==> src/rtl/instr_loader.sv <==
`default_nettype none
// ============================================================================
// Module   : instr_loader
// Brief    : Byte-stream boot loader. Waits for a sync byte, reads a 16-bit
//            little-endian halfword count, writes that many halfwords into
//            instruction RAM, then verifies an 8-bit additive checksum.
//            The core fetch path is held stalled until the image is accepted.
// Revision : 1.0 - initial release
// ============================================================================
module instr_loader #(
    parameter int         DEPTH     = 1024,
    parameter int         ADDR_W    = 10,
    parameter logic [7:0] SYNC_BYTE = 8'hA5
) (
    input  logic              i_clk,
    input  logic              i_rst_n,
    input  logic              i_byte_valid,
    input  logic [7:0]        i_byte,
    output logic              o_byte_ready,
    input  logic              i_restart,
    output logic              o_wr_en,
    output logic [ADDR_W-1:0] o_wr_addr,
    output logic [15:0]       o_wr_data,
    output logic              o_core_stall,
    output logic              o_done,
    output logic              o_error
);

    typedef enum logic [2:0] {
        IDLE    = 3'd0,
        LEN_LO  = 3'd1,
        LEN_HI  = 3'd2,
        DATA_LO = 3'd3,
        DATA_HI = 3'd4,
        CSUM    = 3'd5,
        DONE    = 3'd6,
        ERROR   = 3'd7
    } state_t;

    // One extra bit on the halfword counter so a full DEPTH count fits.
    localparam logic [ADDR_W:0] ONE = {{ADDR_W{1'b0}}, 1'b1};

    state_t          state;
    state_t          state_nxt;
    logic            accept;
    logic [7:0]      len_lo;
    logic [15:0]     len_full;
    logic [ADDR_W:0] len_n;
    logic [ADDR_W:0] k;
    logic [ADDR_W:0] k_inc;
    logic [7:0]      lo_byte;
    logic [7:0]      csum;

    // Ready is withheld only once the image is finished (accepted or rejected).
    assign o_byte_ready = (state != DONE) && (state != ERROR);
    assign o_core_stall = (state != DONE);
    assign accept       = i_byte_valid && o_byte_ready;
    assign len_full     = {i_byte, len_lo};
    assign k_inc        = k + ONE;

    // State register.
    always_ff @(posedge i_clk or negedge i_rst_n) begin
        if (!i_rst_n) begin
            state <= IDLE;
        end else begin
            state <= state_nxt;
        end
    end

    // Next-state decode; all loading transitions advance only on an accepted byte.
    always_comb begin
        state_nxt = state;
        case (state)
            IDLE: begin
                if (accept && (i_byte == SYNC_BYTE)) state_nxt = LEN_LO;
            end
            LEN_LO: begin
                if (accept) state_nxt = LEN_HI;
            end
            LEN_HI: begin
                if (accept) begin
                    if (int'({16'd0, len_full}) > DEPTH) state_nxt = ERROR;
                    else if (len_full == 16'd0)         state_nxt = CSUM;
                    else                                 state_nxt = DATA_LO;
                end
            end
            DATA_LO: begin
                if (accept) state_nxt = DATA_HI;
            end
            DATA_HI: begin
                if (accept) state_nxt = (k_inc == len_n) ? CSUM : DATA_LO;
            end
            CSUM: begin
                if (accept) state_nxt = (i_byte == csum) ? DONE : ERROR;
            end
            DONE, ERROR: begin
                if (i_restart) state_nxt = IDLE;
            end
            default: state_nxt = IDLE;
        endcase
    end

    // Datapath: length capture, halfword assembly, RAM write strobe and checksum.
    always_ff @(posedge i_clk or negedge i_rst_n) begin
        if (!i_rst_n) begin
            len_lo    <= 8'd0;
            len_n     <= '0;
            k         <= '0;
            lo_byte   <= 8'd0;
            csum      <= 8'd0;
            o_wr_en   <= 1'b0;
            o_wr_addr <= '0;
            o_wr_data <= 16'd0;
            o_done    <= 1'b0;
            o_error   <= 1'b0;
        end else begin
            o_wr_en <= 1'b0;
            o_done  <= (state_nxt == DONE);
            o_error <= (state_nxt == ERROR);
            if (accept) begin
                case (state)
                    IDLE: begin
                        if (i_byte == SYNC_BYTE) begin
                            csum <= 8'd0;
                            k    <= '0;
                        end
                    end
                    LEN_LO:  len_lo <= i_byte;
                    // Count already range-checked by the FSM, so truncation is safe.
                    LEN_HI:  len_n  <= len_full[ADDR_W:0];
                    DATA_LO: begin
                        lo_byte <= i_byte;
                        csum    <= csum + i_byte;
                    end
                    DATA_HI: begin
                        o_wr_en   <= 1'b1;
                        o_wr_addr <= k[ADDR_W-1:0];
                        o_wr_data <= {i_byte, lo_byte};
                        k         <= k_inc;
                        csum      <= csum + i_byte;
                    end
                    default: ;
                endcase
            end
        end
    end

endmodule
`default_nettype wire
==> config.mk <==
export PLATFORM = asap7
export DESIGN_NAME = instr_loader
export DESIGN_NICKNAME = d
export VERILOG_FILES = /design/src/rtl/instr_loader.sv
export SDC_FILE = /design/constraint.sdc
export NUM_CORES = 1
export LEC_CHECK = 0
export ABC_CLOCK_PERIOD_IN_PS = 390
export BUFFER_PORTS_ARGS = -buffer_cell BUFx4_ASAP7_75t_R
export CAP_MARGIN = 20
export CORE_MARGIN = 1
export CORE_UTILIZATION = 60
export CORNER = BC
export DETAILED_ROUTE_END_ITERATION = 12
export GPL_TIMING_DRIVEN = 0
export PLACE_DENSITY = 0.82
export SYNTH_ARGS = -nofsm -noshare
export SYNTH_HDL_FRONTEND = slang
export SYNTH_SLANG_ARGS = --single-unit
==> constraint.sdc <==
# times in ps, capacitances in fF
create_clock -name i_clk -period 390 [get_ports i_clk]
set_input_delay 39 -clock i_clk [delete_from_list [all_inputs] [get_ports i_clk]]
set_output_delay 39 -clock i_clk [all_outputs]
set_load 1 [all_outputs]
==> flow_metrics.env, run 1 <==
export IMPL_gp_congestion=0.541
export IMPL_worst_pin_slew_ps=149
export IMPL_clk_latency_ps=47
export IMPL_hold_path_depth=2
export IMPL_maxCapViolCount=0
export IMPL_grtUsageTotal=0.0938
export IMPL_crit_path_start="csum[0]$_DFFE_PN0P_"
export IMPL_dp_cells=626
export IMPL_nets=580
export IMPL_startpoint_type="register"
export IMPL_yosysMostFrequentCell="DFFASRHQNx1"
export IMPL_synth_top_area_frac=0.472
export IMPL_cts_hold_buf=0
export IMPL_intPower_w=0.00102
export IMPL_cp_max_fo=3
export IMPL_dpl_hpwl_um=809
export IMPL_slew_violations=0
export IMPL_synthSimpleGateAreaFrac=0.196
export IMPL_htree_num_levels=3
export IMPL_synth_cell_types=38
export IMPL_portBuffers=37
export IMPL_reg2regPathDepth=14
export IMPL_synth_comb_area_leader="simple AND/OR/NAND/NOR gates"
export IMPL_diodes=0
export IMPL_skew_ps=3.82
export IMPL_wire_per_inst_um=1.72
export IMPL_synth_fa_ha_area_frac=0.0205
export IMPL_min_to="lo_byte[6]$_DFFE_PN0P_"
export IMPL_stdcell_count=642
export IMPL_critPathRequiredTime_ps=436
export IMPL_coreArea_um2=101
export IMPL_synth_compound_area_frac=0.172
export IMPL_remaining_drc_errors=0
export IMPL_seq_area_frac_synth=0.472
export IMPL_first_global_vias=3847
export IMPL_setup_viol=0
export IMPL_netlist_top_cell_by_area="DFFASRHQNx1"
export IMPL_synth_top_flop_cell="DFFASRHQNx1"
export IMPL_status="finished clean"
export IMPL_reg2reg_setup_slack_ps=97
export IMPL_cpPeakStageDelay_ps=50
export IMPL_place_ws_ps=90.1
export IMPL_p_leak_nw=37.9
export IMPL_powerDensity_mw_per_mm2=21400
export IMPL_pwr_share_comb=0.499
export IMPL_fmax_mhz=3410
export IMPL_synth_xor_area_frac=0.0617
export IMPL_tritoncts="built"
export IMPL_rsz0062_at_grt="false"
export IMPL_cts_resized=0
export IMPL_final_util=0.726
export IMPL_crit_path_end_kind="register"
export IMPL_die_w_um=12.2
export IMPL_die_area_um2=149
export IMPL_drt_iter0_markers=112
export IMPL_crit_chain="INVx1 -> AND2x2 -> MAJx2 -> MAJx2 -> FAx1 -> INVx1 -> FAx1 -> INVx1 -> FAx1 -> FAx1 -> XOR2x2 -> NOR2x1 -> OR3x1 -> AND2x2"
export IMPL_grt_overflow=0
export IMPL_vias_per_cell=6.53
export IMPL_slowest_stage="DFFASRHQNx1"
export IMPL_timing_rr_end="csum[7]$_DFFE_PN0P_"
export IMPL_syn_area_um2=62.7
export IMPL_via_count=4193
export IMPL_row_count=37
export IMPL_num_io_pins=43
export IMPL_reg2reg_from="csum[0]$_DFFE_PN0P_"
export IMPL_totalWireLength_um=1100
export IMPL_grt_first_pass_wirelength_um=1810
export IMPL_switching_power_w=0.000553
export IMPL_synth_area_leaders="DFFASRHQNx1, OA21x2, AO21x1"
export IMPL_cts_buffers_inserted=9
export IMPL_ys_warn_count=1
export IMPL_finalCriticalPeriod_ps=293
export IMPL_cts_setup_buffers=0
export IMPL_synth_avg_cell_area_um2=0.143
export IMPL_worst_slack_ps=97.1
export IMPL_clockRootBuffer="BUFx2"
export IMPL_clockBufferDepth=2
export IMPL_power_frac_clock=0.121
export IMPL_period_share=0.751
export IMPL_cts_sinks=78
export IMPL_initial_core_util=0.618
export IMPL_async_flop_share=1.00
export IMPL_fin_setup_tns_ps=0
export IMPL_ys_ff_latch=78
export IMPL_seq_power_share=0.380
export IMPL_netSwitchingFraction=0.351
export IMPL_grt_max_degree=79
export IMPL_die_y_um=12.2
export IMPL_ir_drop_mv=7.87
export IMPL_syn_inst=438
export IMPL_maxSlewHeadroom=0.533
export IMPL_cp_common_cell="FAx1"
export IMPL_postRouteAntennaNets=0
export IMPL_synthTopCellsByCount="DFFASRHQNx1, INVx1, AO21x1"
export IMPL_final_hold_viol_count=0
export IMPL_hp_class="in2reg"
export IMPL_worstPathArrival_ps=339
export IMPL_drive_gt1_frac=0.331
export IMPL_dr_pass1_iters=3
export IMPL_min_from="i_byte[6]"
export IMPL_crit_type="reg2reg"
export IMPL_area_delta_synth_final_pct=17.5
export IMPL_cts_clk_slew_worst_paths_ps=28
cell usage in the layout, fill, tap and decap left out, types with 2 or more instances in the layout:
cell,synthesis,final
AND2x2,29,29
AND3x1,9,9
AND4x1,8,8
AO21x1,39,39
AO32x1,2,2
AOI21x1,11,11
BUFx2,20,30
BUFx3,2,2
BUFx4,0,37
BUFx4f,2,2
BUFx8,0,3
DFFASRHQNx1,78,78
FAx1,5,5
INVx1,59,59
INVx2,5,5
INVx3,0,2
MAJx2,2,2
NAND2x1,34,34
NOR2x1,19,19
OA211x2,2,2
OA21x2,35,35
OAI21x1,12,12
OR2x2,5,5
OR3x1,15,15
OR3x2,4,4
OR4x1,4,4
OR4x2,2,2
TIEHIx1,1,78
XNOR2x2,9,9
XOR2x2,14,14
critical path, delay by kind of cell (launching register included):
family                     cells  cell delay [ps]
adders and majority gates      6              115
DFF                            1               50
xor gates and xnor gates       1               29
and+or+nand+nor                4               62
buffers and inverters          3               35
through the flow:
step | hold slack, ps | area [um^2] | total power, W
2_1_floorplan | 22.1 | 66.0 | 0.00123
3_3_place_gp | 39.5 | 72.0 | 0.00138
3_5_place_dp | 40.2 | 72.0 | 0.00139
4_1_cts | 11.4 | 73.6 | 0.00158
5_1_grt | 8.83 | 73.6 | 0.00163
6_report | 12.1 | 73.6 | 0.00158
per-layer routing:
layer,GRT usage,wire length [um],vias to the layer above
M7,0,0,-
M6,0,0,0
M5,0.0276,26,0
M4,0.0259,114,28
M3,0.192,558,256
M2,0.216,404,2336
M1,-,-,1573
how the worst max path moves through the flow:
stage | to | cells past startpoint
2_1_floorplan | csum[7]$_DFFE_PN0P_ | 14
3_3_place_gp | csum[7]$_DFFE_PN0P_ | 14
3_5_place_dp | csum[7]$_DFFE_PN0P_ | 14
4_1_cts | csum[7]$_DFFE_PN0P_ | 14
5_1_grt | csum[7]$_DFFE_PN0P_ | 14
6_report | csum[7]$_DFFE_PN0P_ | 14
power by group through the flow:
stage / registers (W) / logic, W / clock network (W)
floorplan: 0.000595 / 0.000631 / 0
global placement: 0.000606 / 0.000774 / 0
detailed placement: 0.000609 / 0.000785 / 0
CTS: 0.000599 / 0.000787 / 0.000192
global route: 0.000607 / 0.000820 / 0.000202
finish: 0.000599 / 0.000787 / 0.000191
sequential cells by signal (all words and copies together) (netlist names):
| signal | cells |
|---|---|
| len_lo | 8 |
| lo_byte | 8 |
| o_done | 1 |
| o_wr_addr | 10 |
| len_n | 11 |
| o_error | 1 |
| o_wr_data | 16 |
| csum | 8 |
| k | 11 |
| state | 3 |
| o_wr_en | 1 |
area by class of cell:
class                           instances  area (um^2)
Buffer                                 25         2.01
Clock buffer                           14         1.49
Clock inverter                          2        0.146
Fill cell                             539         27.8
Inverter                               64         2.87
Multi-Input combinational cell        270         28.2
Sequential cell                        78         29.6
Tap cell                               74         2.16
Tie cell                               78         3.41
Timing Repair Buffer                   37         3.78
kinds of logic (layout without fill, tap and decap cells):
group / Yosys count / after routing
xor+xnor: 24 / 24
compound gates: 105 / 105
simple gates: 134 / 134
other cells: 1 / 78
fa+ha+maj: 7 / 7
flops: 78 / 78
buf+inv: 89 / 142
Note: power is estimated with default switching activity, not from simulation.
==> inputs of run 2 (changes only) <==
ABC_CLOCK_PERIOD_IN_PS = 270   (was 390)
clock period = 270 ps   (was 390 ps; I/O delays follow)
==> flow_metrics.env, run 2 (synthesized netlist as in run 1, its figures left out) <==
export IMPL_reg2reg_from="csum[0]$_DFFE_PN0P_"
export IMPL_worstPathArrival_ps=335
export IMPL_stdcell_count=645
export IMPL_status="finished, violations left"
export IMPL_diodes=0
export IMPL_clockRootBuffer="BUFx2"
export IMPL_maxCapViolCount=0
export IMPL_cts_clk_slew_worst_paths_ps=26
export IMPL_dr_pass1_iters=4
export IMPL_grtUsageTotal=0.0935
export IMPL_fmax_mhz=3440
export IMPL_cts_sinks=78
export IMPL_totalWireLength_um=1080
export IMPL_worst_pin_slew_ps=178
export IMPL_grt_first_pass_wirelength_um=1820
export IMPL_p_leak_nw=38.0
export IMPL_grt_overflow=0
export IMPL_final_hold_viol_count=2
export IMPL_cp_common_cell="FAx1"
export IMPL_die_y_um=12.2
export IMPL_power_w=0.00227
export IMPL_mostFrequentLayoutCells="DFFASRHQNx1, TIEHIx1, INVx1"
export IMPL_crit_path_end_kind="register"
export IMPL_clk_latency_ps=46
export IMPL_cp_max_fo=2
export IMPL_fillers=547
export IMPL_drt_iter0_markers=151
export IMPL_fin_setup_tns_ps=-25.1
export IMPL_cpPeakStageDelay_ps=47
export IMPL_nets=585
export IMPL_die_area_um2=149
export IMPL_postRouteAntennaNets=0
export IMPL_grt_max_degree=79
export IMPL_startpoint_type="register"
export IMPL_top_register="o_wr_data"
export IMPL_crit_chain="INVx1 -> AND2x2 -> MAJx2 -> MAJx2 -> FAx1 -> INVx1 -> FAx1 -> INVx1 -> FAx1 -> FAx1 -> XOR2x2 -> NOR2x1 -> OR3x1 -> AND2x2"
export IMPL_remaining_drc_errors=0
export IMPL_finalCriticalPeriod_ps=291
export IMPL_ir_drop_mv=10.4
export IMPL_die_w_um=12.2
export IMPL_critPathRequiredTime_ps=314
export IMPL_cts_resized=0
export IMPL_reg2reg_setup_slack_ps=-21
export IMPL_crit_type="reg2reg"
export IMPL_period_share=1.08
export IMPL_initial_core_util=0.618
export IMPL_htree_num_levels=3
export IMPL_cts_buffers_inserted=9
export IMPL_wire_per_inst_um=1.67
export IMPL_crit_path_start="csum[0]$_DFFE_PN0P_"
export IMPL_first_global_vias=3890
export IMPL_num_io_pins=43
export IMPL_gp_congestion=0.540
export IMPL_slowest_stage="DFFASRHQNx1"
export IMPL_drive_gt1_frac=0.335
export IMPL_worst_slack_ps=-20.7
export IMPL_largest_register_ffs=16
export IMPL_area_delta_synth_final_pct=17.8
export IMPL_row_count=37
export IMPL_largestRegisters="o_wr_data x16, k x11, len_n x11"
export IMPL_rsz0062_at_grt="true"
export IMPL_crit_family="adder cells"
export IMPL_hold_worst_slack_ps=-0.886
export IMPL_regArea_um2=29.6
export IMPL_skew_ps=4.23
export IMPL_powerDensity_mw_per_mm2=30700
export IMPL_clockBufferDepth=2
export IMPL_slew_violations=0
export IMPL_dpl_hpwl_um=809
export IMPL_hp_class="in2async"
export IMPL_via_count=4130
export IMPL_maxSlewHeadroom=0.443
export IMPL_dp_cells=626
export IMPL_coreArea_um2=101
export IMPL_violations="hold timing, setup timing"
export IMPL_place_ws_ps=-20.5
export IMPL_vias_per_cell=6.40
export IMPL_setup_viol=2
export IMPL_portBuffers=37
export IMPL_path_buf_inv=3
export IMPL_tritoncts="built"
export IMPL_multi_input_area_um2=28.2
run 2: final cells by class:
cell class,instances,share of cell area
Tie cell,78,0.0462
Tap cell,74,0.0292
Inverter,64,0.0389
Timing Repair Buffer,42,0.0565
Multi-Input combinational cell,270,0.382
Buffer,25,0.0273
Clock buffer,14,0.0196
Sequential cell,78,0.401
run 2: per-layer routing:
layer | wire length [um] | vias to the layer above | global-route usage | part of all wire
M1 | - | 1581 | - | -
M6 | 0 | 0 | 0 | 0
M2 | 404 | 2304 | 0.217 | 0.37
M4 | 104 | 29 | 0.0286 | 0.096
M3 | 545 | 216 | 0.189 | 0.51
M5 | 25 | 0 | 0.0260 | 0.023
M7 | 0 | - | 0 | 0
run 2: path summary, 6_finish.rpt:
path,to,depth (start not counted)
setup / recovery,csum[7]$_DFFE_PN0P_,14
hold / removal,len_n[1]$_DFFE_PN0P_,1
setup reg to reg,csum[7]$_DFFE_PN0P_,14
hold reg to reg,o_wr_addr[6]$_DFFE_PN0P_,1
max in group asynchronous,csum[5]$_DFFE_PN0P_,1
min in group i_clk,lo_byte[7]$_DFFE_PN0P_,2
run 2: power by group:
group | internal [W] | switching (W) | total [W]
combinational | 0.000639 | 0.000504 | 0.00114
sequential | 0.000716 | 0.000148 | 0.000864
clock | 0.000120 | 0.000139 | 0.000260
total | 0.00148 | 0.000791 | 0.00227
run 2: what timing repair did:
action,in CTS,in global routing
setup endpoints to repair,2,2
setup buffers,2,0
pin swaps,1,0
endpoints found under the hold margin,0,3
hold buffers,0,3
gates cloned,0,0
run 2: stage by stage:
| step | util | instance area (um^2) |
|---|---|---|
| 5_1_grt | 0.728 | 73.8 |
| 6_report | 0.728 | 73.8 |
| 3_3_place_gp | 0.709 | 72.0 |
| 3_5_place_dp | 0.709 | 72.0 |
| 2_1_floorplan | - | 66.0 |
| 4_1_cts | 0.725 | 73.6 |
==> inputs of run 3 (changes only) <==
CORE_ASPECT_RATIO = 1.1   (was unset)
CORE_MARGIN = 1.5   (was 1)
==> flow_metrics.env, run 3 (synthesized netlist as in run 1, its figures left out) <==
export IMPL_tritoncts="built"
export IMPL_crit_family="adder cells"
export IMPL_fin_setup_tns_ps=-36.7
export IMPL_drt_iter0_markers=143
export IMPL_gp_congestion=0.526
export IMPL_path_buf_inv=3
export IMPL_totalWireLength_um=1160
export IMPL_fmax_mhz=3380
export IMPL_wire_per_inst_um=1.77
export IMPL_htree_num_levels=3
export IMPL_worstPathArrival_ps=342
export IMPL_slowest_stage="DFFASRHQNx1"
export IMPL_fillers=564
export IMPL_worst_slack_ps=-25.9
export IMPL_wl_m4_um=102
export IMPL_cpPeakStageDelay_ps=47
export IMPL_cts_buffers_inserted=9
export IMPL_final_hold_viol_count=0
export IMPL_die_w_um=12.7
export IMPL_portBuffers=37
export IMPL_final_util=0.729
export IMPL_grt_first_pass_wirelength_um=1910
export IMPL_cp_max_fo=2
export IMPL_grt_overflow=0
export IMPL_num_io_pins=43
export IMPL_startpoint_type="register"
export IMPL_initial_core_util=0.612
export IMPL_crit_type="reg2reg"
export IMPL_powerDensity_mw_per_mm2=31200
export IMPL_violations="setup timing"
export IMPL_row_count=39
export IMPL_cp_common_cell="FAx1"
export IMPL_maxCapViolCount=0
export IMPL_top_register="o_wr_data"
export IMPL_skew_ps=4.44
export IMPL_postRouteAntennaNets=0
export IMPL_nets=590
export IMPL_status="finished, violations left"
export IMPL_clockRootBuffer="BUFx2"
export IMPL_via_count=4271
export IMPL_coreArea_um2=102
export IMPL_dr_pass1_iters=4
export IMPL_worst_pin_slew_ps=174
export IMPL_critPathRequiredTime_ps=316
export IMPL_setup_viol=2
export IMPL_hp_class="in2async"
export IMPL_period_share=1.10
export IMPL_largest_register_ffs=16
export IMPL_first_global_vias=3911
export IMPL_crit_chain="INVx1 -> AND2x2 -> MAJx2 -> MAJx2 -> FAx1 -> INVx1 -> FAx1 -> INVx1 -> FAx1 -> FAx1 -> XOR2x2 -> NOR2x1 -> OR3x1 -> AND2x2"
export IMPL_rsz0062_at_grt="true"
export IMPL_grtUsageTotal=0.0826
export IMPL_dpl_hpwl_um=855
export IMPL_cts_sinks=78
export IMPL_remaining_drc_errors=0
export IMPL_finalCriticalPeriod_ps=296
export IMPL_ir_drop_mv=11.0
export IMPL_area_delta_synth_final_pct=19.2
export IMPL_maxSlewHeadroom=0.455
export IMPL_largestRegisters="o_wr_data x16, k x11, len_n x11"
export IMPL_wl_m2_um=412
export IMPL_crit_path_end_kind="register"
export IMPL_drive_gt1_frac=0.343
export IMPL_clockBufferDepth=2
export IMPL_grt_max_degree=79
export IMPL_vias_per_cell=6.51
export IMPL_die_area_um2=175
export IMPL_mostFrequentLayoutCells="DFFASRHQNx1, TIEHIx1, INVx1"
export IMPL_wl_m3_um=610
export IMPL_p_leak_nw=38.6
export IMPL_slew_violations=0
export IMPL_diodes=0
export IMPL_die_y_um=13.7
export IMPL_clk_latency_ps=48
export IMPL_cts_resized=0
export IMPL_cts_clk_slew_worst_paths_ps=30
-- run 3: cell count changes in the layout (fill, tap and decap cells not counted) --
cell / delta
BUFx2: +3
BUFx12: +2
INVx3: +2
BUFx8: -1
INVx5: +1
-- run 3: final cells by class --
class	count	area, um^2	share of cell area
Tie cell	78	3.41	0.0457
Multi-Input combinational cell	270	28.2	0.377
Timing Repair Buffer	47	4.53	0.0607
Clock buffer	13	1.59	0.0213
Buffer	25	2.01	0.0269
Sequential cell	78	29.6	0.396
Inverter	64	2.87	0.0385
Tap cell	78	2.27	0.0305
Clock inverter	3	0.248	0.00332
-- run 3: worst reg2reg max path: cells and delay by family (launching register included) --
family                     cells  stage delay [ps]
DFF                            1               47
xor gates and xnor gates       1               30
and+or+nand+nor                4               63
adders and majority gates      6              120
buffers and inverters          3               34
-- run 3: what timing repair did --
item	CTS	global route
pin swaps	1	0
hold endpoints to repair	0	14
setup buffers	2	0
setup endpoints to repair	2	2
hold buffers	0	8
-- run 3: final timing paths --
| check | startpoint | endpoint | slack (ps) | depth (start not counted) |
|---|---|---|---|---|
| worst min-delay path | i_rst_n | o_wr_data[5]$_DFFE_PN0P_ | 1 | 2 |
| worst max-delay path | csum[0]$_DFFE_PN0P_ | csum[7]$_DFFE_PN0P_ | -26 | 14 |
| min in group i_clk | i_restart | state[1]$_DFF_PN0_ | 4 | 3 |
| worst min register to register | o_wr_addr[6]$_DFFE_PN0P_ | o_wr_addr[6]$_DFFE_PN0P_ | 40 | 1 |
| worst max register to register | csum[0]$_DFFE_PN0P_ | csum[7]$_DFFE_PN0P_ | -26 | 14 |
| max in group asynchronous | i_rst_n | len_n[3]$_DFFE_PN0P_ | 215 | 2 |
-- run 3: metal layers --
metal  vias to the layer above  share of wire  track usage
M1                        1593              -            -
M2                        2386           0.36        0.188
M3                         252           0.53        0.173
M4                          40          0.088       0.0185
M5                           0          0.028       0.0228
M6                           0              0            0
M7                           -              0            0
-- run 3: power by group --
part,internal (W),switching (W)
clock network,0.000152,0.000158
logic,0.000641,0.000510
registers,0.000716,0.000149
total,0.00151,0.000817
-- run 3: per-stage QoR --
| step | worst slack (ps) | hold slack [ps] | power (W) | std cells | instance area, um^2 |
|---|---|---|---|---|---|
| floorplan | -10.0 | 10.1 | 0.00177 | 515 | 66.0 |
| global placement | -16.7 | 39.5 | 0.00200 | 630 | 72.1 |
| detailed placement | -27.3 | 39.8 | 0.00202 | 630 | 72.1 |
| CTS | -26.7 | 0.178 | 0.00233 | 648 | 74.1 |
| global route | -36.3 | 0.849 | 0.00241 | 656 | 74.7 |
| finish | -25.9 | 1.27 | 0.00233 | 656 | 74.7 |
